This design was run with modified .lib files in place of the original ASAP7 PDK's. Gate delays, capacitances and power were changed (see the excerpt below), so these are not the results of the original ASAP7. The PDK's .lef, .gds and wire RC files are unchanged.

[config.mk]
export PLATFORM = asap7
export DESIGN_NAME = operand_forward_unit
export DESIGN_NICKNAME = d
export VERILOG_FILES = /design/src/rtl/operand_forward_unit.sv
export SDC_FILE = /design/constraint.sdc
export NUM_CORES = 1
export LEC_CHECK = 0
export ABC_AREA = 1
export BC_NLDM_LIB_FILES = /design/modified/asap7sc7p5t_AO_RVT_FF_nldm_211120.lib /design/modified/asap7sc7p5t_INVBUF_RVT_FF_nldm_220122.lib /design/modified/asap7sc7p5t_OA_RVT_FF_nldm_211120.lib /design/modified/asap7sc7p5t_SIMPLE_RVT_FF_nldm_211120.lib /design/modified/asap7sc7p5t_SEQ_RVT_FF_nldm_220123.lib
export BUFFER_PORTS_ARGS = -buffer_cell BUFx2_ASAP7_75t_R
export CORE_MARGIN = 1
export CORE_UTILIZATION = 40
export CORNER = BC
export CTS_CLUSTER_DIAMETER = 25
export DETAILED_ROUTE_END_ITERATION = 12
export PLACE_DENSITY = 0.65
export SETUP_SLACK_MARGIN = 30.0
export SLEW_MARGIN = 15
export SYNTH_ARGS = -nofsm -noshare
export SYNTH_HDL_FRONTEND = slang
export SYNTH_SLANG_ARGS = --single-unit
export TNS_END_PERCENT = 1
[constraint.sdc]
# times in ps, capacitances in fF
create_clock -name clk -period 305 [get_ports clk]
set_clock_uncertainty 10 [all_clocks]
set_input_delay 61 -clock clk [delete_from_list [all_inputs] [get_ports clk]]
set_output_delay 61 -clock clk [all_outputs]
set_load 1 [all_outputs]
[src/rtl/operand_forward_unit.sv]
// EX-stage operand bypass: picks each operand from MEM, WB, a retired-write history or the register file.
// Optional build macro FWD_STATS_EN adds saturating forward-hit and load-stall counters.
module operand_forward_unit #(
    parameter int DATA_W  = 32,
    parameter int ADDR_W  = 5,
    parameter int NUM_OPS = 2,
    parameter int DEPTH   = 2
) (
    input  logic                        clk,
    input  logic                        rst_n,
    input  logic [NUM_OPS*ADDR_W-1:0]   ex_src_addr,
    input  logic [NUM_OPS*DATA_W-1:0]   ex_reg_data,
    input  logic                        mem_wr_en,
    input  logic [ADDR_W-1:0]           mem_wr_addr,
    input  logic                        mem_is_load,
    input  logic [DATA_W-1:0]           mem_alu_data,
    input  logic [DATA_W-1:0]           mem_rd_data,
    input  logic                        mem_rd_valid,
    input  logic                        wb_wr_en,
    input  logic [ADDR_W-1:0]           wb_wr_addr,
    input  logic [DATA_W-1:0]           wb_data,
    input  logic                        hist_flush,
    output logic [NUM_OPS*DATA_W-1:0]   ex_op_data,
    output logic [NUM_OPS*3-1:0]        fwd_src,
    output logic                        load_stall
`ifdef FWD_STATS_EN
    ,
    output logic [31:0]                 fwd_hit_cnt,
    output logic [31:0]                 stall_cnt
`endif
);

    logic [DEPTH-1:0][ADDR_W-1:0] hist_addr_q,  hist_addr_d;
    logic [DEPTH-1:0][DATA_W-1:0] hist_data_q,  hist_data_d;
    logic [DEPTH-1:0]             hist_valid_q, hist_valid_d;

    logic [NUM_OPS-1:0] op_stall;
    logic               wb_commit;

    assign wb_commit = wb_wr_en && (wb_wr_addr != '0);

    // History only moves on a real retired write; a flush clears every older entry.
    always_comb begin
        hist_addr_d  = hist_addr_q;
        hist_data_d  = hist_data_q;
        hist_valid_d = hist_flush ? '0 : hist_valid_q;
        if (wb_commit) begin
            for (int k = 1; k < DEPTH; k++) begin
                hist_addr_d[k]  = hist_addr_q[k-1];
                hist_data_d[k]  = hist_data_q[k-1];
                hist_valid_d[k] = hist_valid_q[k-1] && !hist_flush;
            end
            hist_addr_d[0]  = wb_wr_addr;
            hist_data_d[0]  = wb_data;
            hist_valid_d[0] = 1'b1;
        end
    end

    always_ff @(posedge clk or negedge rst_n) begin
        if (!rst_n) begin
            hist_addr_q  <= '0;
            hist_data_q  <= '0;
            hist_valid_q <= '0;
        end else begin
            hist_addr_q  <= hist_addr_d;
            hist_data_q  <= hist_data_d;
            hist_valid_q <= hist_valid_d;
        end
    end

    always_comb begin
        ex_op_data = ex_reg_data;
        fwd_src    = '0;
        op_stall   = '0;
        for (int i = 0; i < NUM_OPS; i++) begin
            logic [ADDR_W-1:0] src;
            logic              found;
            src   = ex_src_addr[i*ADDR_W +: ADDR_W];
            found = 1'b0;
            if (src != '0) begin
                if (mem_wr_en && mem_wr_addr == src) begin
                    fwd_src[i*3 +: 3]          = 3'd1;
                    ex_op_data[i*DATA_W +: DATA_W] = mem_is_load ? mem_rd_data : mem_alu_data;
                    op_stall[i]                = mem_is_load && !mem_rd_valid;
                end else if (wb_wr_en && wb_wr_addr == src) begin
                    fwd_src[i*3 +: 3]          = 3'd2;
                    ex_op_data[i*DATA_W +: DATA_W] = wb_data;
                end else begin
                    // Index 0 is newest, so the first valid hit is the most recent write.
                    for (int k = 0; k < DEPTH; k++) begin
                        if (!found && hist_valid_q[k] && hist_addr_q[k] == src) begin
                            found                      = 1'b1;
                            fwd_src[i*3 +: 3]          = 3'(k + 3);
                            ex_op_data[i*DATA_W +: DATA_W] = hist_data_q[k];
                        end
                    end
                end
            end
        end
    end

    assign load_stall = |op_stall;

`ifdef FWD_STATS_EN
    logic [31:0] fwd_hit_cnt_q, fwd_hit_cnt_d;
    logic [31:0] stall_cnt_q,   stall_cnt_d;
    logic        any_fwd;

    assign any_fwd = |fwd_src;

    always_comb begin
        fwd_hit_cnt_d = fwd_hit_cnt_q;
        stall_cnt_d   = stall_cnt_q;
        if (any_fwd && !load_stall && fwd_hit_cnt_q != 32'hFFFF_FFFF)
            fwd_hit_cnt_d = fwd_hit_cnt_q + 32'd1;
        if (load_stall && stall_cnt_q != 32'hFFFF_FFFF)
            stall_cnt_d = stall_cnt_q + 32'd1;
    end

    always_ff @(posedge clk or negedge rst_n) begin
        if (!rst_n) begin
            fwd_hit_cnt_q <= '0;
            stall_cnt_q   <= '0;
        end else begin
            fwd_hit_cnt_q <= fwd_hit_cnt_d;
            stall_cnt_q   <= stall_cnt_d;
        end
    end

    assign fwd_hit_cnt = fwd_hit_cnt_q;
    assign stall_cnt   = stall_cnt_q;
`endif

endmodule
[asap7_excerpts/config.mk]
# Excerpt of asap7/config.mk
# The design's config.mk overrides what is set with ?=.
export DONT_USE_CELLS          = *x1p*_ASAP7* *xp*_ASAP7*
export DONT_USE_CELLS          += SDF* ICG*
export IO_PLACER_H             ?= M4
export IO_PLACER_V             ?= M5
export MIN_ROUTING_LAYER       ?= M2
export MIN_CLK_ROUTING_LAYER   ?= M4
export MAX_ROUTING_LAYER       ?= M7
[asap7_excerpts/tech.lef]
# Excerpt of asap7/lef/asap7_tech_1x_201209.lef
LAYER M2
  TYPE ROUTING ;
  DIRECTION HORIZONTAL ;
  WIDTH 0.018 ;
  PITCH 0.045 0.036 ;
END M2
LAYER M3
  TYPE ROUTING ;
  DIRECTION VERTICAL ;
  PITCH 0.036 ;
  WIDTH 0.018 ;
END M3
LAYER M4
  TYPE ROUTING ;
  DIRECTION HORIZONTAL ;
  PITCH 0.048 ;
  WIDTH 0.024 ;
END M4
LAYER M5
  TYPE ROUTING ;
  DIRECTION VERTICAL ;
  PITCH 0.048 ;
  WIDTH 0.024 ;
END M5
LAYER M6
  TYPE ROUTING ;
  DIRECTION HORIZONTAL ;
  PITCH 0.064 ;
  WIDTH 0.032 ;
END M6
LAYER M7
  TYPE ROUTING ;
  DIRECTION VERTICAL ;
  PITCH 0.064 ;
  WIDTH 0.032 ;
  TYPE ROUTING ;
  DIRECTION VERTICAL ;
END M7
# Excerpt of asap7/lef/asap7sc7p5t_28_R_1x_220121a.lef
SITE asap7sc7p5t
  CLASS CORE ;
  SIZE 0.054 BY 0.270 ;
END asap7sc7p5t
[asap7_excerpts/setRC.tcl]
# Excerpt of asap7/setRC.tcl
# Resistance in kohm and capacitance in fF, per um of wire. Final timing uses extracted values instead.
set_layer_rc -layer M2 -resistance 4.62311E-02 -capacitance 1.84542E-01
set_layer_rc -layer M3 -resistance 3.63251E-02 -capacitance 1.53955E-01
set_layer_rc -layer M4 -resistance 2.03083E-02 -capacitance 1.89434E-01
set_layer_rc -layer M5 -resistance 1.93005E-02 -capacitance 1.71593E-01
set_layer_rc -layer M6 -resistance 1.18619E-02 -capacitance 1.76146E-01
set_layer_rc -layer M7 -resistance 1.25311E-02 -capacitance 1.47030E-01
set_wire_rc -signal -resistance 3.23151E-02 -capacitance 1.73323E-01
set_wire_rc -clock -resistance 5.13971E-02 -capacitance 1.44549E-01
[asap7_excerpts/modified/cells.lib]
/* modified .lib (not the original values) */
/* An excerpt, not the whole library; the values are the modified ones that the flow read. It holds,
   for a selection of cell families, the type with the most instances after synthesis of run 1. It
   also covers part of the worst setup path after synthesis of run 1. Some of that path's arcs have
   their delay table, with only the index points near the path's slews and loads. The other tables
   are samples, cut to their first index points. Units and nominal conditions, the same in each
   file, are given once. Other cells, attributes and tables are omitted. */
/* /design/modified/asap7sc7p5t_AO_RVT_FF_nldm_211120.lib (modified) */
library (asap7sc7p5t_AO_RVT_FF_nldm_211120) {
  delay_model : table_lookup;
  capacitive_load_unit (1,ff);
  leakage_power_unit : "1pW";
  time_unit : "1ps";
  voltage_unit : "1V";
  nom_voltage : 0.77;
  lu_table_template (delay_template_7x7_x1) {
    variable_1 : input_net_transition;
    variable_2 : total_output_net_capacitance;
  }
  power_lut_template (power_template_7x7_x1) {
    variable_1 : input_transition_time;
    variable_2 : total_output_net_capacitance;
  }
  cell (AO21x1_ASAP7_75t_R) {
    area : 0.08748;
    leakage_power () {
      value : 62.3315;
    }
    pin (Y) {
      direction : output;
      function : "(A1 * A2) + (B)";
      timing () {
        related_pin : "A2";
        timing_sense : positive_unate;
        timing_type : combinational;
        cell_fall (delay_template_7x7_x1) {
          index_1 ("5, 10, 20");
          index_2 ("0.72, 1.44, 2.88");
          values ( \
            "13.7909, 16.0049, 19.8546", \
            "15.1927, 17.3982, 21.2357", \
            "17.8407, 20.0772, 23.9474" \
          );
        }
      }
      internal_power () {
        related_pin : "B";
        when : "(!A1 * !A2)";
        rise_power (power_template_7x7_x1) {
          index_1 ("5, 10, 20");
          index_2 ("0.72, 1.44, 2.88");
          values ( \
            "0.0946679, 0.0991215, 0.102984", \
            "0.0901223, 0.093787, 0.0977846", \
            "0.0874608, 0.0907828, 0.0950046" \
          );
        }
      }
    }
    pin (A1) {
      direction : input;
      capacitance : 0.837011;
      rise_capacitance : 0.837011;
      fall_capacitance : 0.825656;
    }
    pin (A2) {
      direction : input;
      capacitance : 0.856134;
      rise_capacitance : 0.856134;
      fall_capacitance : 0.855901;
    }
    pin (B) {
      direction : input;
      capacitance : 0.856525;
      rise_capacitance : 0.846204;
      fall_capacitance : 0.856525;
    }
  }
}
/* /design/modified/asap7sc7p5t_INVBUF_RVT_FF_nldm_220122.lib (modified) */
library (asap7sc7p5t_INVBUF_RVT_FF_nldm_211120) {
  lu_table_template (delay_template_7x7_x1) {
    variable_1 : input_net_transition;
    variable_2 : total_output_net_capacitance;
  }
  cell (BUFx2_ASAP7_75t_R) {
    area : 0.0729;
    leakage_power () {
      value : 115.682;
    }
    pin (Y) {
      direction : output;
      function : "A";
    }
    pin (A) {
      direction : input;
      capacitance : 0.69245;
      rise_capacitance : 0.69245;
      fall_capacitance : 0.692047;
    }
  }
  cell (BUFx6f_ASAP7_75t_R) {
    area : 0.1458;
    pin (Y) {
      direction : output;
      function : "A";
      timing () {
        related_pin : "A";
        timing_sense : positive_unate;
        timing_type : combinational;
        cell_fall (delay_template_7x7_x1) {
          index_1 ("5, 10");
          index_2 ("5.76, 11.52, 23.04, 46.08");
          values ( \
            "11.9637, 14.4303, 18.806, 27.1264", \
            "13.4857, 15.9705, 20.3374, 28.6569" \
          );
        }
      }
    }
    pin (A) {
      direction : input;
      capacitance : 1.59979;
      rise_capacitance : 1.59979;
      fall_capacitance : 1.59554;
    }
  }
  cell (INVx1_ASAP7_75t_R) {
    area : 0.04374;
    leakage_power () {
      value : 22.8313;
    }
    pin (Y) {
      direction : output;
      function : "!A";
    }
    pin (A) {
      direction : input;
      capacitance : 0.854645;
      rise_capacitance : 0.854598;
      fall_capacitance : 0.854645;
    }
  }
  cell (INVx5_ASAP7_75t_R) {
    area : 0.10206;
    pin (Y) {
      direction : output;
      function : "!A";
      timing () {
        related_pin : "A";
        timing_sense : negative_unate;
        timing_type : combinational;
        cell_rise (delay_template_7x7_x1) {
          index_1 ("10, 20");
          index_2 ("5.76, 11.52");
          values ( \
            "6.88445, 9.62255", \
            "9.02669, 12.5009" \
          );
        }
      }
    }
    pin (A) {
      direction : input;
      capacitance : 4.03552;
      rise_capacitance : 4.03552;
      fall_capacitance : 4.02766;
    }
  }
}
/* /design/modified/asap7sc7p5t_OA_RVT_FF_nldm_211120.lib (modified) */
library (asap7sc7p5t_OA_RVT_FF_nldm_211120) {
  lu_table_template (delay_template_7x7_x1) {
    variable_1 : input_net_transition;
    variable_2 : total_output_net_capacitance;
  }
  cell (OAI21x1_ASAP7_75t_R) {
    area : 0.11664;
    leakage_power () {
      value : 64.1022;
    }
    pin (Y) {
      direction : output;
      function : "(!A1 * !A2) + (!B)";
      timing () {
        related_pin : "A2";
        timing_sense : negative_unate;
        timing_type : combinational;
        cell_rise (delay_template_7x7_x1) {
          index_1 ("5, 10, 20");
          index_2 ("0.72, 1.44");
          values ( \
            "8.38474, 10.4504", \
            "9.67663, 11.7717", \
            "11.6845, 14.0776" \
          );
        }
      }
    }
    pin (A1) {
      direction : input;
      capacitance : 1.54901;
      rise_capacitance : 1.54901;
      fall_capacitance : 1.53115;
    }
    pin (A2) {
      direction : input;
      capacitance : 1.34865;
      rise_capacitance : 1.34701;
      fall_capacitance : 1.34865;
    }
    pin (B) {
      direction : input;
      capacitance : 1.72361;
      rise_capacitance : 1.72284;
      fall_capacitance : 1.72361;
    }
  }
}
/* /design/modified/asap7sc7p5t_SIMPLE_RVT_FF_nldm_211120.lib (modified) */
library (asap7sc7p5t_SIMPLE_RVT_FF_nldm_250407) {
  lu_table_template (delay_template_7x7) {
    variable_1 : input_net_transition;
    variable_2 : total_output_net_capacitance;
  }
  power_lut_template (power_template_7x7) {
    variable_1 : input_transition_time;
    variable_2 : total_output_net_capacitance;
  }
  cell (AND2x2_ASAP7_75t_R) {
    area : 0.08748;
    cell_leakage_power : 99.6146;
    leakage_power () {
      value : 99.6146;
    }
    pin (Y) {
      direction : output;
      function : "(A * B)";
      timing () {
        related_pin : "A";
        timing_sense : positive_unate;
        timing_type : combinational;
        cell_rise (delay_template_7x7) {
          index_1 ("5, 10");
          index_2 ("1.44, 2.88");
          values ( \
            "12.6074, 14.7662", \
            "13.4489, 15.6056" \
          );
        }
      }
    }
    pin (A) {
      direction : input;
      capacitance : 0.576838;
      rise_capacitance : 0.576838;
      fall_capacitance : 0.565321;
    }
    pin (B) {
      direction : input;
      capacitance : 0.588551;
      rise_capacitance : 0.587662;
      fall_capacitance : 0.588551;
    }
  }
  cell (NAND2x1_ASAP7_75t_R) {
    area : 0.08748;
    cell_leakage_power : 80.3251;
    leakage_power () {
      value : 80.3251;
    }
    pin (Y) {
      direction : output;
      function : "(!A) + (!B)";
      internal_power () {
        related_pin : "B";
        rise_power (power_template_7x7) {
          index_1 ("5, 10");
          index_2 ("0.72, 1.44");
          values ( \
            "0.178704, 0.195382", \
            "0.162989, 0.177458" \
          );
        }
      }
    }
    pin (A) {
      direction : input;
      capacitance : 1.53215;
      rise_capacitance : 1.53215;
      fall_capacitance : 1.48434;
    }
    pin (B) {
      direction : input;
      capacitance : 1.53438;
      rise_capacitance : 1.53209;
      fall_capacitance : 1.53438;
    }
  }
  cell (NAND2x2_ASAP7_75t_R) {
    area : 0.1458;
    pin (Y) {
      direction : output;
      function : "(!A) + (!B)";
      timing () {
        related_pin : "B";
        timing_sense : negative_unate;
        timing_type : combinational;
        cell_fall (delay_template_7x7) {
          index_1 ("5, 10");
          index_2 ("2.88, 5.76, 11.52");
          values ( \
            "6.1341, 8.84556, 14.1908", \
            "7.45085, 10.2136, 15.5718" \
          );
        }
      }
    }
    pin (A) {
      direction : input;
      capacitance : 2.98071;
      rise_capacitance : 2.98071;
      fall_capacitance : 2.89139;
    }
    pin (B) {
      direction : input;
      capacitance : 3.1549;
      rise_capacitance : 3.14949;
      fall_capacitance : 3.1549;
    }
  }
  cell (NOR2x1_ASAP7_75t_R) {
    area : 0.08748;
    cell_leakage_power : 44.038;
    leakage_power () {
      value : 44.038;
    }
    pin (Y) {
      direction : output;
      function : "(!A * !B)";
      timing () {
        related_pin : "A";
        timing_sense : negative_unate;
        timing_type : combinational;
        cell_rise (delay_template_7x7) {
          index_1 ("5, 10, 20");
          index_2 ("0.72, 1.44");
          values ( \
            "7.82545, 10.0042", \
            "9.23107, 11.4793", \
            "11.042, 13.7225" \
          );
        }
      }
    }
    pin (A) {
      direction : input;
      capacitance : 1.38359;
      rise_capacitance : 1.33699;
      fall_capacitance : 1.38359;
    }
    pin (B) {
      direction : input;
      capacitance : 1.40232;
      rise_capacitance : 1.40232;
      fall_capacitance : 1.39983;
    }
  }
  cell (OR3x1_ASAP7_75t_R) {
    area : 0.08748;
    cell_leakage_power : 93.9206;
    leakage_power () {
      value : 93.9206;
    }
    pin (Y) {
      direction : output;
      function : "(A) + (B) + (C)";
      timing () {
        related_pin : "A";
        timing_sense : positive_unate;
        timing_type : combinational;
        cell_fall (delay_template_7x7) {
          index_1 ("10, 20");
          index_2 ("1.44, 2.88");
          values ( \
            "14.8141, 17.7106", \
            "16.7496, 19.6462" \
          );
        }
      }
    }
    pin (A) {
      direction : input;
      capacitance : 0.83673;
      rise_capacitance : 0.83673;
      fall_capacitance : 0.835158;
    }
    pin (B) {
      direction : input;
      capacitance : 0.784879;
      rise_capacitance : 0.769869;
      fall_capacitance : 0.784879;
    }
    pin (C) {
      direction : input;
      capacitance : 0.827223;
      rise_capacitance : 0.810449;
      fall_capacitance : 0.827223;
    }
  }
  cell (TIEHIx1_ASAP7_75t_R) {
    area : 0.04374;
    cell_leakage_power : 1.15889;
    leakage_power () {
      value : 1.15889;
    }
    pin (H) {
      direction : output;
      function : "1";
    }
  }
  cell (XOR2x2_ASAP7_75t_R) {
    area : 0.16038;
    cell_leakage_power : 135.639;
    leakage_power () {
      value : 135.639;
    }
    pin (Y) {
      direction : output;
      function : "(A * !B) + (!A * B)";
      timing () {
        related_pin : "B";
        timing_sense : non_unate;
        timing_type : combinational;
        cell_rise (delay_template_7x7) {
          index_1 ("5, 10, 20");
          index_2 ("2.88, 5.76, 11.52");
          values ( \
            "17.9347, 20.9813, 26.4449", \
            "19.0521, 22.0911, 27.5568", \
            "21.0635, 24.104, 29.5667" \
          );
        }
      }
    }
    pin (A) {
      direction : input;
      capacitance : 1.30453;
      rise_capacitance : 1.20352;
      fall_capacitance : 1.30453;
    }
    pin (B) {
      direction : input;
      capacitance : 1.41708;
      rise_capacitance : 1.41708;
      fall_capacitance : 1.40851;
    }
  }
}
/* /design/modified/asap7sc7p5t_SEQ_RVT_FF_nldm_220123.lib (modified) */
library (asap7sc7p5t_SEQ_RVT_FF_nldm_220123) {
  lu_table_template (delay_template_7x7) {
    variable_1 : input_net_transition;
    variable_2 : total_output_net_capacitance;
  }
  power_lut_template (passive_power_template_7x1) {
    variable_1 : input_transition_time;
  }
  cell (DFFASRHQNx1_ASAP7_75t_R) {
    area : 0.37908;
    leakage_power () {
      value : 141.097;
    }
    pin (QN) {
      direction : output;
      function : "IQN";
      timing () {
        related_pin : "CLK";
        timing_sense : non_unate;
        timing_type : rising_edge;
        cell_rise (delay_template_7x7) {
          index_1 ("5, 10");
          index_2 ("0.72, 1.44");
          values ( \
            "29.5551, 32.3806", \
            "30.7672, 33.6008" \
          );
        }
      }
    }
    pin (CLK) {
      direction : input;
      capacitance : 0.593719;
      rise_capacitance : 0.593719;
      fall_capacitance : 0.59349;
      internal_power () {
        when : "(!D * !RESETN * !SETN * !QN)";
        rise_power (passive_power_template_7x1) {
          index_1 ("5, 10, 20");
          values ( \
            "0.36126, 0.356033, 0.35097" \
          );
        }
      }
    }
    pin (D) {
      direction : input;
      capacitance : 0.735646;
      rise_capacitance : 0.735646;
      fall_capacitance : 0.732203;
    }
    pin (RESETN) {
      direction : input;
      capacitance : 0.947433;
      rise_capacitance : 0.947433;
      fall_capacitance : 0.944358;
    }
    pin (SETN) {
      direction : input;
      capacitance : 1.37406;
      rise_capacitance : 1.37129;
      fall_capacitance : 1.37406;
    }
    ff (IQN,IQNN) {
      clear : "!SETN";
      clocked_on : "CLK";
      next_state : "!D";
      preset : "!RESETN";
    }
  }
}
(results with the modified .lib)
-- Word-level counts from Yosys, hierarchy flattened
Cells that the tools add are included.
- flip-flop bits (word level): 76
- output and inout port bits: 71
- logic and storage cells: 70
- equal/unequal tests: 8
- muxes and demuxes: 35
- reduce and logical (&&, ||, !) cells: 22
- operators with widths (operator ; count):
    two-way mux 32 bit ; 11
    equality test 5 bit ; 8
    two-way mux 3 bit ; 8
    nonzero test 5 bit ; 3
    logical AND 1 bit ; 13
    two-way mux 1 bit ; 12
    two-way mux 2 bit ; 4
    logical NOT 1 bit ; 4
    nonzero test 2 bit ; 1
    OR reduction 2 bit ; 1

-- Logic depth before layout (Yosys ltp)
Gate-level depths: netlist of run 1.
- depth after elaboration: 13
- mapped depth: 11
- mapped depth without buffers: 8

-- Worst setup path before layout of run 1
OpenSTA, ideal clock, no wires.
- kind: input to output
- start: in ex_src_addr[2]
- end: out ex_op_data[31]
- data arrival time: 203.9 ps
- slack: 30.1 ps
- cell stages on the path: 11
- buffers on the path: 3
- cell sequence: BUFx3 > XOR2x2 > NAND2x2 > OR3x1 > BUFx6f > INVx5 > OR2x6 > BUFx6f > INVx1 > AO21x1 > OAI21x1
- word-level cells in the longest chain between the ends: 13
- ends and longest elaborated chain (what ; line ; source):
    start: declaration ; 11 ; input logic [NUM_OPS*ADDR_W-1:0] ex_src_addr,
    equality test 5 bit ; 91 ; if (!found && hist_valid_q[k] && hist_addr_q[k] == src) begin
    logical AND 1 bit ; 91 ;
    two-way mux 1 bit ; 91 ;
    two-way mux 1 bit ; 85 ; end else if (wb_wr_en && wb_wr_addr == src) begin
    two-way mux 1 bit ; 81 ; if (mem_wr_en && mem_wr_addr == src) begin
    two-way mux 1 bit ; 80 ; if (src != '0) begin
    logical NOT 1 bit ; 91 ;
    logical AND 1 bit (2 in series) ; 91 ;
    two-way mux 32 bit ; 91 ;
    two-way mux 32 bit ; 85 ;
    two-way mux 32 bit ; 81 ;
    two-way mux 32 bit * ; 80 ;
    end: declaration ; 23 ; output logic [NUM_OPS*DATA_W-1:0] ex_op_data,
Mark *: on every way between the ends. The rest lies on a longest branch, timed or not. The select of a mux whose other input is x is not followed.

-- Worst setup path in the final report of run 1
- start: reg hist_addr_q[1] (netlist name)
- end: out ex_op_data[10]
- word-level cells in the longest chain between the ends: 13
- ends and longest elaborated chain (what ; line ; source):
    start: declaration ; 33 ; logic [DEPTH-1:0][ADDR_W-1:0] hist_addr_q, hist_addr_d;
    start signal: assignment ; 65 ; hist_addr_q <= hist_addr_d;
    equality test 5 bit * ; 91 ;
    logical AND 1 bit * ; 91 ;
    two-way mux 1 bit ; 91 ;
    two-way mux 1 bit ; 85 ;
    two-way mux 1 bit ; 81 ;
    two-way mux 1 bit ; 80 ;
    logical NOT 1 bit ; 91 ;
    logical AND 1 bit (2 in series) ; 91 ;
    two-way mux 32 bit * ; 91 ;
    two-way mux 32 bit * ; 85 ;
    two-way mux 32 bit * ; 81 ;
    two-way mux 32 bit * ; 80 ;
Marked as above.

-- Cells and area after synthesis of run 1, for the excerpt's cell types
- instances and area (cell type ; count ; total area (sq um)):
    NAND2x1 ; 269 ; 23.532
    AO21x1 ; 110 ; 9.623
    AND2x2 ; 101 ; 8.835
    OR3x1 ; 78 ; 6.823
    DFFASRHQNx1 ; 76 ; 28.810
    BUFx2 ; 76 ; 5.540
    OAI21x1 ; 66 ; 7.698
    NOR2x1 ; 51 ; 4.461
    INVx1 ; 48 ; 2.100
    XOR2x2 ; 30 ; 4.811
    BUFx6f ; 10 ; 1.458
    INVx5 ; 2 ; 0.204
    NAND2x2 ; 1 ; 0.146
    TIEHIx1 ; 1 ; 0.044
    types not in the excerpt (16) ; 277 ; 31.464
    total ; 1196 ; 135.550

-- Slew, load and delay along the worst setup path after synthesis of run 1
OpenSTA, ideal clock, no wires.
- kind: input to output
- arrival at the input port: 61.0 ps
- arcs (cell type ; timing arc ; edge in and out ; slew at the input (ps) ; fanout ; load (fF) ; arc delay (ps)):
    BUFx3 ; A->Y ; rise->rise ; 0.0 ; 6 ; 7.01 ; 14.2
    XOR2x2 ; B->Y ; rise->rise ; 15.3 ; 1 ; 3.15 ; 20.4
    NAND2x2 ; B->Y ; rise->fall ; 9.6 ; 5 ; 3.75 ; 8.2
    OR3x1 ; A->Y ; fall->fall ; 11.0 ; 1 ; 1.60 ; 15.3
    BUFx6f ; A->Y ; fall->fall ; 8.8 ; 7 ; 17.98 ; 18.0
    INVx5 ; A->Y ; fall->rise ; 16.8 ; 7 ; 6.35 ; 8.7
    OR2x6 ; A->Y ; rise->rise ; 10.6 ; 7 ; 7.15 ; 13.0
    BUFx6f ; A->Y ; rise->rise ; 8.1 ; 10 ; 6.97 ; 13.0
    INVx1 ; A->Y ; rise->fall ; 9.3 ; 1 ; 0.86 ; 5.3
    AO21x1 ; A2->Y ; fall->fall ; 6.0 ; 1 ; 1.35 ; 16.0
    OAI21x1 ; A2->Y ; fall->rise ; 10.6 ; 1 ; 1.00 ; 10.6
- data arrival time: 203.9 ps
- required time: 234.0 ps
- slack: 30.1 ps

(results with the modified .lib)
==> results.yml, run 1 <==
critical_path:
  r2r-start: "hist_addr_q[8]"
  path_cells: "XOR2x2 > NAND2x2 > OR3x2 > BUFx6f > BUFx12f > NAND2x1 > NAND2x1 > AND2x2 > OAI21x1 > NAND2x1 > BUFx2"
  cpPeakStageDelay_ps: 43
  path_class: "flop to output pin"
  critical_path.slowest_cell: "DFFASRHQNx1"
  reg2regPathDepth: 3
  crit_arrival_ps: 242
  reg2reg_slack_ps: 193
  crit_path_frequent_cell: "NAND2x1"
  crit_required_ps: 234
  path_max_fanout: 8
  worstSetupStartpointType: "flop"
  worstSetupEndpointType: "output pin"
  r2r_end: "hist_addr_q[8]"
logic_synthesis:
  yosysWarnings: 1
  synth_ff_type: "DFFASRHQNx1"
  yosys.area_share.xor_xnor: 0.03786
  yosys.area_share.simple: 0.4085
  synthCells: 1196
  netlist_area_um2: 135.6
  avgSynthCellArea_um2: 0.1133
  ys_top_cells_by_area: "DFFASRHQNx1 21%, NAND2x1 17%, AO21x1 7.1%, AOI22x1 6.7%, AND2x2 6.5%"
  ys_seq_area_frac: 0.2125
  synth_cell_type_count: 30
  async_reset_ff_frac: 1.000
  synth_comb_area_leader: "simple AND/OR/NAND/NOR gates"
  synth_fa_ha_area_frac: 0
  synth-seq-cells: 76
  synth-compound-area-share: 0.2467
  yosysTopAreaCell: "DFFASRHQNx1"
  synth_top_area_frac: 0.2125
global_route:
  grt-ovfl-total: 0
  grt_pass1_wl_um: 6474
  grt_start_max_net_pins: 77
  grt_util_all_layers: 0.1248
  grt.busiest_layer: "M2"
  grtUsagem4: 0.04023
  globalRoutem3Util: 0.2533
  first_global_vias: 11882
  gr-usage-m2: 0.2798
cells_and_area:
  drive_gt1_frac: 0.3866
  syn_to_final_growth_pct: 21.19
  post-route-cell-area_um2: 164.3
  fin_cells: 1647
  mostFrequentLayoutCells: "259 x NAND2x1, 252 x BUFx2, 110 x AO21x1"
  n_fill_cell: 1843
  layout_commonest_cell: "NAND2x1"
  n_antenna_cell: 0
  layout.nets: 1695
cts:
  clock-root-buffer: "BUFx4"
  clkTransAtPathRegs_ps: 20
  clk_path_buf_depth: 2
  ctsHtreeMaxLevel: 3
  numClockSinks: 76
  insertion_delay_ps: 46
  numCtsBuffers: 9
  cts_tree: "built"
  hold_buffers: 0
timing:
  rsz0062_at_grt: "true"
  worst_pin_slew_ps: 164.2
  finalSetupViolCount: 64
  hold_viol: 0
  whs_ps: 19.28
  fin_crit_ps: 313.1
  final_max_slew_viol_count: 0
  slew_headroom: 0.4867
  period_share: 1.027
  fmax_mhz: 3194
  finalWorstSetupSlack_ps: -8.121
place:
  io_buffers: 257
  postPlaceCellArea_um2: 160.0
  place.gp.congestion: 0.5830
  dp.cells: 1627
  dp_hpwl_um: 3146
power:
  total_power_w: 0.001356
  ir_drop_mv: 2.682
  p_per_area_nw_per_um2: 8253
  p_leak_nw: 117.9
route:
  routed_via_density: 7.737
  dr_total_vias: 12743
  avgRoutedWirePerCell_um: 2.624
  ant_nets: 0
  totalWireLength_um: 4321
  drt_iter0_drc: 162
  post-route-drc-count: 0
  dr.pass1.iters: 4
floorplan:
  die_h_um: 20.41
  num_rows: 67
  num_io_pins: 258
  floorplan.initialDensity: 0.4081
  fp.dieW_um: 20.41
  die_area_um2: 416.5
  core_area_um2: 332.1
run:
  max-cap-violations: 0
run_status:
  status: "complete, but fails checks"
  violations: "negative setup slack"
hold_path:
  hold_class: "input pin to asynchronous set/reset pin"
## power breakdown
| group | switching (W) | total [W] | leakage (nW) | internal (W) |
|---|---|---|---|---|
| clock | 0.000173 | 0.000292 | 1.77 | 0.000119 |
| sequential | 0.0000541 | 0.000423 | 6.44 | 0.000369 |
| combinational | 0.000394 | 0.000641 | 110 | 0.000247 |
| total | 0.000621 | 0.00136 | 118 | 0.000734 |
## worst max-delay path, delay by kind of cell (launching register included)
kind	cells	cell delay (ps)
simple gates	6	65
flops	1	43
buf+inv	3	44
compound gates	1	12
xor+xnor	1	21
## registers in the layout, indices dropped and copies added (netlist names)
name,cells
hist_valid_q,2
hist_data_q,64
hist_addr_q,10
## logic make-up (layout without fill, tap and decap cells)
logic type	after synthesis	after routing
xor gates and xnor gates	32	32
other	1	76
AOI/OAI and AO/OA	307	307
buffers and inverters	162	403
DFF	76	76
and+or+nand+nor	618	619
## worst max-delay path by stage
stage	startpoint	to	slack, ps	cells after the start
4_1_cts	hist_addr_q[1]	ex_op_data[23]	-7	11
3_3_place_gp	ex_src_addr[0]	ex_op_data[21]	2	12
3_5_place_dp	ex_src_addr[0]	ex_op_data[13]	1	12
2_1_floorplan	ex_src_addr[2]	ex_op_data[31]	30	11
5_1_grt	hist_addr_q[2]	ex_op_data[24]	-18	11
6_report	hist_addr_q[1]	ex_op_data[10]	-8	11
## cells in the mapped netlist (4+ instances only)
master       instances
NAND2x1            269
AO21x1             110
AND2x2             101
OR3x1               78
BUFx2               76
DFFASRHQNx1         76
OA21x2              66
OAI21x1             66
OR4x1               64
AOI22x1             62
NOR2x1              51
INVx1               48
AND3x1              41
XOR2x2              30
BUFx3               13
BUFx6f              10
OR2x2                8
BUFx12f              7
INVx2                4
## through the flow
stage / setup WS [ps] / TNS [ps] / utilization
final: -8.121 / -360.3 / 0.4946
after detailed placement: 1.349 / 0 / 0.4818
after CTS: -6.628 / -251.6 / 0.4939
after global placement: 1.848 / 0 / 0.4818
after floorplan: 30.14 / 0 / -
after global routing: -17.51 / -868.2 / 0.4946
## layer usage
metal	vias up	routed length, µm
M2	6837	1479
M3	1109	2052
M4	198	582
M7	-	0
M5	0	205
M1	4599	-
M6	0	0
## cell type report
| class | instances | area, µm² | share of cell area |
|---|---|---|---|
| Sequential cell | 76 | 28.81 | 0.1754 |
| Inverter | 54 | 2.581 | 0.01571 |
| Tap cell | 134 | 3.907 | 0.02379 |
| Clock buffer | 11 | 1.414 | 0.008609 |
| Timing Repair Buffer | 333 | 28.82 | 0.1755 |
| Tie cell | 76 | 3.324 | 0.02024 |
| Clock inverter | 5 | 0.6415 | 0.003905 |
| Multi-Input combinational cell | 958 | 94.77 | 0.5769 |
## timing repair
item / 4_1_cts / 5_1_grt
endpoints found under the setup margin: 70 / 70
gates resized for setup: 42 / 5
setup buffers: 2 / 0
pin swaps: 7 / 9
gates cloned: 2 / 0
(Power assumes the default switching activity.)
==> run 2: changes to the inputs <==
CORE_ASPECT_RATIO = 1.2   (was unset)
clock period = 354 ps   (was 305 ps; I/O delays follow)
(results with the modified .lib)
==> run 2 against run 1 <==
  * Sequential cell count did not move
  * Combinational power fell by 13%
  * Sequential share of layout area fell by 0.14 points
  * Register-to-register slack improved by 51 ps
  * The run now ends clean
  * Worst setup slack improved by 28 ps
==> results.yml, run 2 (synthesis results as in run 1) <==
cells_and_area:
  drive_gt1_frac: 0.3987
  syn_to_final_growth_pct: 22.14
  layout.nets: 1697
  post-route-util: 0.4950
  fin_cells: 1663
  regMostFlops: "hist_data_q"
  layout_commonest_cell: "BUFx2"
  n_antenna_cell: 0
  mostFrequentLayoutCells: "250 x BUFx2, 241 x NAND2x1, 110 x AO21x1"
  multi_input_area_um2: 95.98
  largest_register_ffs: 64
  largestRegisters: "hist_data_q: 64 flops, hist_addr_q: 10 flops, hist_valid_q: 2 flops"
  n_fill_cell: 1983
  post-route-cell-area_um2: 165.6
  area.sequential_um2: 28.81
timing:
  worst_pin_slew_ps: 184.6
  period_share: 0.9446
  finalWorstSetupSlack_ps: 19.62
  finalSetupViolCount: 0
  slew_headroom: 0.4232
  final.setup.tns_ps: 0
  fin_crit_ps: 334.4
  hold_viol: 0
  fmax_mhz: 2991
  final_max_slew_viol_count: 0
  rsz0062_at_grt: "true"
route:
  drt_iter0_drc: 208
  dr.pass1.iters: 3
  routed_via_density: 7.648
  totalWireLength_um: 4440
  ant_nets: 0
  avgRoutedWirePerCell_um: 2.670
  post-route-drc-count: 0
  dr_total_vias: 12719
cts:
  hold_buffers: 0
  insertion_delay_ps: 45
  numCtsBuffers: 9
  clock-root-buffer: "BUFx4"
  ctsHtreeMaxLevel: 3
  numClockSinks: 76
  cts_tree: "built"
  clkTransAtPathRegs_ps: 21
  clk_path_buf_depth: 2
hold_path:
  hold_class: "input pin to asynchronous set/reset pin"
critical_path:
  r2r_end: "hist_addr_q[8]"
  reg2reg_slack_ps: 244
  critical_path.slowest_cell: "OA21x2"
  cpPeakStageDelay_ps: 33
  worstSetupStartpointType: "input pin"
  path_cells: "BUFx3 > XOR2x2 > OR3x1 > NOR2x2 > INVx2 > BUFx12f > OA21x2 > OAI21x1 > NAND2x1 > BUFx2"
  critPathLaunch: "ex_src_addr[0]"
  reg2regPathDepth: 3
  crit_arrival_ps: 254
  r2r-start: "hist_addr_q[8]"
  path_max_fanout: 30
  crit_required_ps: 273
  path_buf_inv: 4
  path_class: "input pin to output pin"
  worstSetupEndpointType: "output pin"
  cpLargestDelayFamily: "buffers and inverters"
floorplan:
  fp.dieW_um: 18.80
  core_area_um2: 334.5
  num_rows: 74
  die_h_um: 22.17
  num_io_pins: 258
  floorplan.initialDensity: 0.4053
  die_area_um2: 416.8
power:
  ir_drop_mv: 2.372
  p_leak_nw: 121.3
  p_per_area_nw_per_um2: 7057
place:
  dp.cells: 1617
  dp_slack_ps: 14.24
  dp_hpwl_um: 3051
  io_buffers: 257
  place.gp.congestion: 0.5659
  postPlaceCellArea_um2: 157.1
global_route:
  first_global_vias: 11850
  grt-ovfl-total: 0
  grt_util_all_layers: 0.1272
  grt_start_max_net_pins: 77
  grt_pass1_wl_um: 6549
run_status:
  status: "finished clean"
run:
  max-cap-violations: 0
==> run 2: changes by cell type in the layout (fill, tap and decap cells not counted), moves of 3 or more <==
cell     previous run  this run
INVx4               1         4
NAND2x2            11        29
BUFx3              34        48
NAND2x1           259       241
BUFx4f              6         1
INVx5               3         0
BUFx6f             33        24
==> run 2: area by class of cell <==
| cell class | count | share of cell area |
|---|---|---|
| clock buffers | 12 | 0.008983 |
| flip-flops and latches | 76 | 0.1740 |
| well taps | 148 | 0.02607 |
| multi-input cells | 959 | 0.5797 |
| repair inverters | 2 | 0.001057 |
| clock inverters | 4 | 0.001937 |
| repair buffers | 332 | 0.1722 |
| inverters | 54 | 0.01594 |
| tie cells | 76 | 0.02008 |
==> run 2: power breakdown <==
part	switching [W]	internal (W)	total (W)
sequential	0.0000463	0.000318	0.000364
combinational	0.000343	0.000215	0.000558
clock	0.000144	0.000102	0.000246
==> run 2: worst max path at each step <==
| stage | endpoint | slack, ps | cells after the start |
|---|---|---|---|
| 6_report | ex_op_data[13] | 20 | 10 |
| 5_1_grt | ex_op_data[60] | 16 | 12 |
| 4_1_cts | ex_op_data[61] | 25 | 12 |
| 3_5_place_dp | ex_op_data[53] | 14 | 11 |
| 3_3_place_gp | ex_op_data[46] | 20 | 11 |
| 2_1_floorplan | ex_op_data[31] | 60 | 11 |
==> run 2: timing repair <==
action                                  in CTS  in global routing
gates resized for setup                     56                 13
pin swaps                                   17                 10
endpoints found under the setup margin      64                 64
setup buffers                               19                  5
cloned                                       6                  0
==> run 2: through the flow <==
stage          power (W)  hold WS, ps
2_1_floorplan  0.0007522        35.79
4_1_cts         0.001163        32.92
6_report        0.001168        28.08
5_1_grt         0.001199        25.67
3_3_place_gp   0.0008988        39.17
3_5_place_dp   0.0009019        39.89
==> run 2: metal layers <==
| metal | global-route usage | up-vias | wire length (µm) |
|---|---|---|---|
| M2 | 0.2909 | 6981 | 1561 |
| M5 | 0.02646 | 0 | 142 |
| M7 | 0 | - | 0 |
| M1 | - | 4604 | - |
| M6 | 0 | 0 | 0 |
| M4 | 0.03107 | 147 | 541 |
| M3 | 0.2679 | 987 | 2195 |
==> run 3: changes to the inputs <==
ABC_AREA = unset   (was 1)
PLACE_DENSITY = 0.66   (was 0.65)
(results with the modified .lib)
==> run 3 against run 2 <==
  * The flow now finishes with violations (negative setup slack)
  * Largest cell class unchanged
  * Largest power group unchanged
  * Clock power up 8%
  * Combinational power shrank 9.7%
  * Register-to-register slack hardly changed
  * Worst setup slack worse by 25 ps
  * Worst hold slack lost 6.2 ps
  * Synthesized area fell by 16%
  * Sequential power is 7.4% higher
  * Synthesized cell count down 21%
==> results.yml, run 3 <==
timing:
  hold_viol: 0
  fin_crit_ps: 359.6
  finalSetupViolCount: 10
  fmax_mhz: 2781
  final_max_slew_viol_count: 0
  period_share: 1.016
  rsz0062_at_grt: "true"
  worst_pin_slew_ps: 134.3
  finalWorstSetupSlack_ps: -5.564
  slew_headroom: 0.5803
global_route:
  grt_pass1_wl_um: 5514
  grt_start_max_net_pins: 33
  first_global_vias: 10210
  grt_util_all_layers: 0.1213
  grt-ovfl-total: 0
logic_synthesis:
  async_reset_ff_frac: 1.000
  synth_top_area_frac: 0.2518
  synthCells: 940
  synth-seq-cells: 76
  avgSynthCellArea_um2: 0.1217
  yosysMostFrequentCell: "AO21x1"
  synth_cell_type_count: 40
  ys_top_cells_by_area: "DFFASRHQNx1 25%, AO21x1 8.0%, AO22x1 7.3%, AOI21x1 7.1%, OA21x2 6.1%"
  yosysWarnings: 1
  yosys-top-cells-count: "104 x AO21x1, 76 x DFFASRHQNx1, 74 x INVx1"
  synth_ff_type: "DFFASRHQNx1"
  ys_seq_area_frac: 0.2518
  yosysTopAreaCell: "DFFASRHQNx1"
  netlist_area_um2: 114.4
cts:
  numClockSinks: 76
  clkTransAtPathRegs_ps: 20
  numCtsBuffers: 9
  ctsHtreeMaxLevel: 3
  insertion_delay_ps: 46
  hold_buffers: 0
  clk_path_buf_depth: 2
  clock-root-buffer: "BUFx4"
  cts_tree: "built"
floorplan:
  num_rows: 68
  die_area_um2: 357.9
  fp.dieW_um: 17.44
  floorplan.initialDensity: 0.4049
  die_h_um: 20.52
  core_area_um2: 282.6
  num_io_pins: 258
run_status:
  status: "complete, but fails checks"
  violations: "negative setup slack"
critical_path:
  path_max_fanout: 32
  r2r_end: "hist_addr_q[5]"
  worstSetupEndpointType: "output pin"
  critPathLaunch: "ex_src_addr[3]"
  path_class: "input pin to output pin"
  reg2reg_slack_ps: 243
  crit_required_ps: 273
  reg2regPathDepth: 3
  worstSetupStartpointType: "input pin"
  crit_arrival_ps: 279
  r2r-start: "hist_addr_q[0]"
route:
  dr.pass1.iters: 4
  avgRoutedWirePerCell_um: 2.610
  routed_via_density: 7.747
  dr_total_vias: 10962
  ant_nets: 0
  drt_iter0_drc: 174
  post-route-drc-count: 0
  totalWireLength_um: 3693
cells_and_area:
  layout_commonest_cell: "BUFx2"
  drive_gt1_frac: 0.4769
  largest_register_ffs: 64
  largestRegisters: "hist_data_q: 64 flops, hist_addr_q: 10 flops, hist_valid_q: 2 flops"
  n_antenna_cell: 0
  layout.nets: 1461
  n_fill_cell: 1607
  mostFrequentLayoutCells: "251 x BUFx2, 104 x AO21x1, 76 x DFFASRHQNx1, 76 x TIEHIx1, 73 x INVx1"
  syn_to_final_growth_pct: 27.45
  regMostFlops: "hist_data_q"
hold_path:
  whs_endpoint: "hist_valid_q[0]"
  hold_class: "input pin to flop"
  hold_start: "hist_flush"
  min_path_cells: 2
place:
  dp_hpwl_um: 2705
  place.gp.congestion: 0.5711
  io_buffers: 257
  dp_slack_ps: 6.044
power:
  total_power_w: 0.001160
  p_leak_nw: 89.09
  ir_drop_mv: 2.608
  p_per_area_nw_per_um2: 7956
run:
  max-cap-violations: 0
[run 3: cell count changes in the layout (fill, tap and decap cells not counted), moves of 20 or more]
| cell | previous run | this run |
|---|---|---|
| AO21x2 | 0 | 30 |
| AOI22x1 | 62 | 1 |
| OR4x1 | 64 | 6 |
| OAI21x1 | 66 | 1 |
| BUFx6f | 24 | 44 |
| OA211x2 | 1 | 33 |
| NAND2x2 | 29 | 1 |
| AO22x1 | 0 | 64 |
| INVx1 | 46 | 73 |
| AOI21x1 | 1 | 70 |
| AO222x2 | 0 | 34 |
| AND2x2 | 101 | 34 |
| NAND2x1 | 241 | 36 |
[run 3: worst max-delay path, stage by stage]
cell and delay (ps):
BUFx3 12, BUFx6f 12, BUFx3 12, XOR2x2 17, NAND2x1 12, OR2x6 17
OA211x2 56, AOI21x1 12, AO21x2 18, BUFx2 12
[run 3: what timing repair did]
action / in CTS / in global routing
cloned: 3 / 4
pin swaps: 15 / 11
resized for setup: 31 / 24
hold endpoints to repair: 0 / 0
endpoints found under the setup margin: 64 / 65
setup buffers: 12 / 8
[run 3: report_power, final]
group          total, W  switching, W  internal [W]
Sequential     0.000391     0.0000578      0.000333
Combinational  0.000504      0.000268      0.000236
Clock          0.000265      0.000144      0.000120
Total           0.00116      0.000470      0.000690
[run 3: area by class of cell]
class                   instances  area, µm²  area share
inverters                      75      3.310     0.02270
well taps                     136      3.966     0.02720
multi-input cells             691      74.88      0.5136
clock inverters                 4     0.2770    0.001900
tie cells                      76      3.324     0.02280
clock buffers                  12      1.735     0.01190
repair buffers                345      29.50      0.2023
flip-flops and latches         76      28.81      0.1976
[run 3: worst max path at each step]
stage,endpoint,slack (ps),cells after the start
after detailed placement,ex_op_data[16],6,9
after floorplan,ex_op_data[1],42,9
after global placement,ex_op_data[16],8,9
after global routing,ex_op_data[3],-5,7
final,ex_op_data[2],-6,10
after CTS,ex_op_data[26],16,8
[run 3: cell families (layout without fill, tap and decap cells)]
| group | Yosys count | in the layout | share of synthesized area |
|---|---|---|---|
| simple gates | 250 | 250 | 0.1981 |
| buf+inv | 172 | 436 | 0.09903 |
| compound gates | 411 | 411 | 0.4084 |
| flops | 76 | 76 | 0.2518 |
| xor+xnor | 30 | 30 | 0.04231 |
| other cells | 1 | 76 | 0.0003824 |
[run 3: per-stage QoR]
step,setup TNS [ps],instances,area (µm²),utilization,hold slack (ps)
2_1_floorplan,0,1015,117.7,-,28.10
3_3_place_gp,0,1372,139.7,0.4943,31.24
3_5_place_dp,0,1372,139.7,0.4943,31.49
4_1_cts,0,1403,144.1,0.5098,20.75
5_1_grt,-30.59,1415,145.8,0.5160,19.31
6_report,-35.61,1415,145.8,0.5160,21.92
[run 3: routing by layer]
layer	GRT usage	wire length (µm)
M4	0.03525	406
M2	0.2529	1231
M7	0	0
M6	0	0
M5	0.03946	175
M3	0.2599	1879
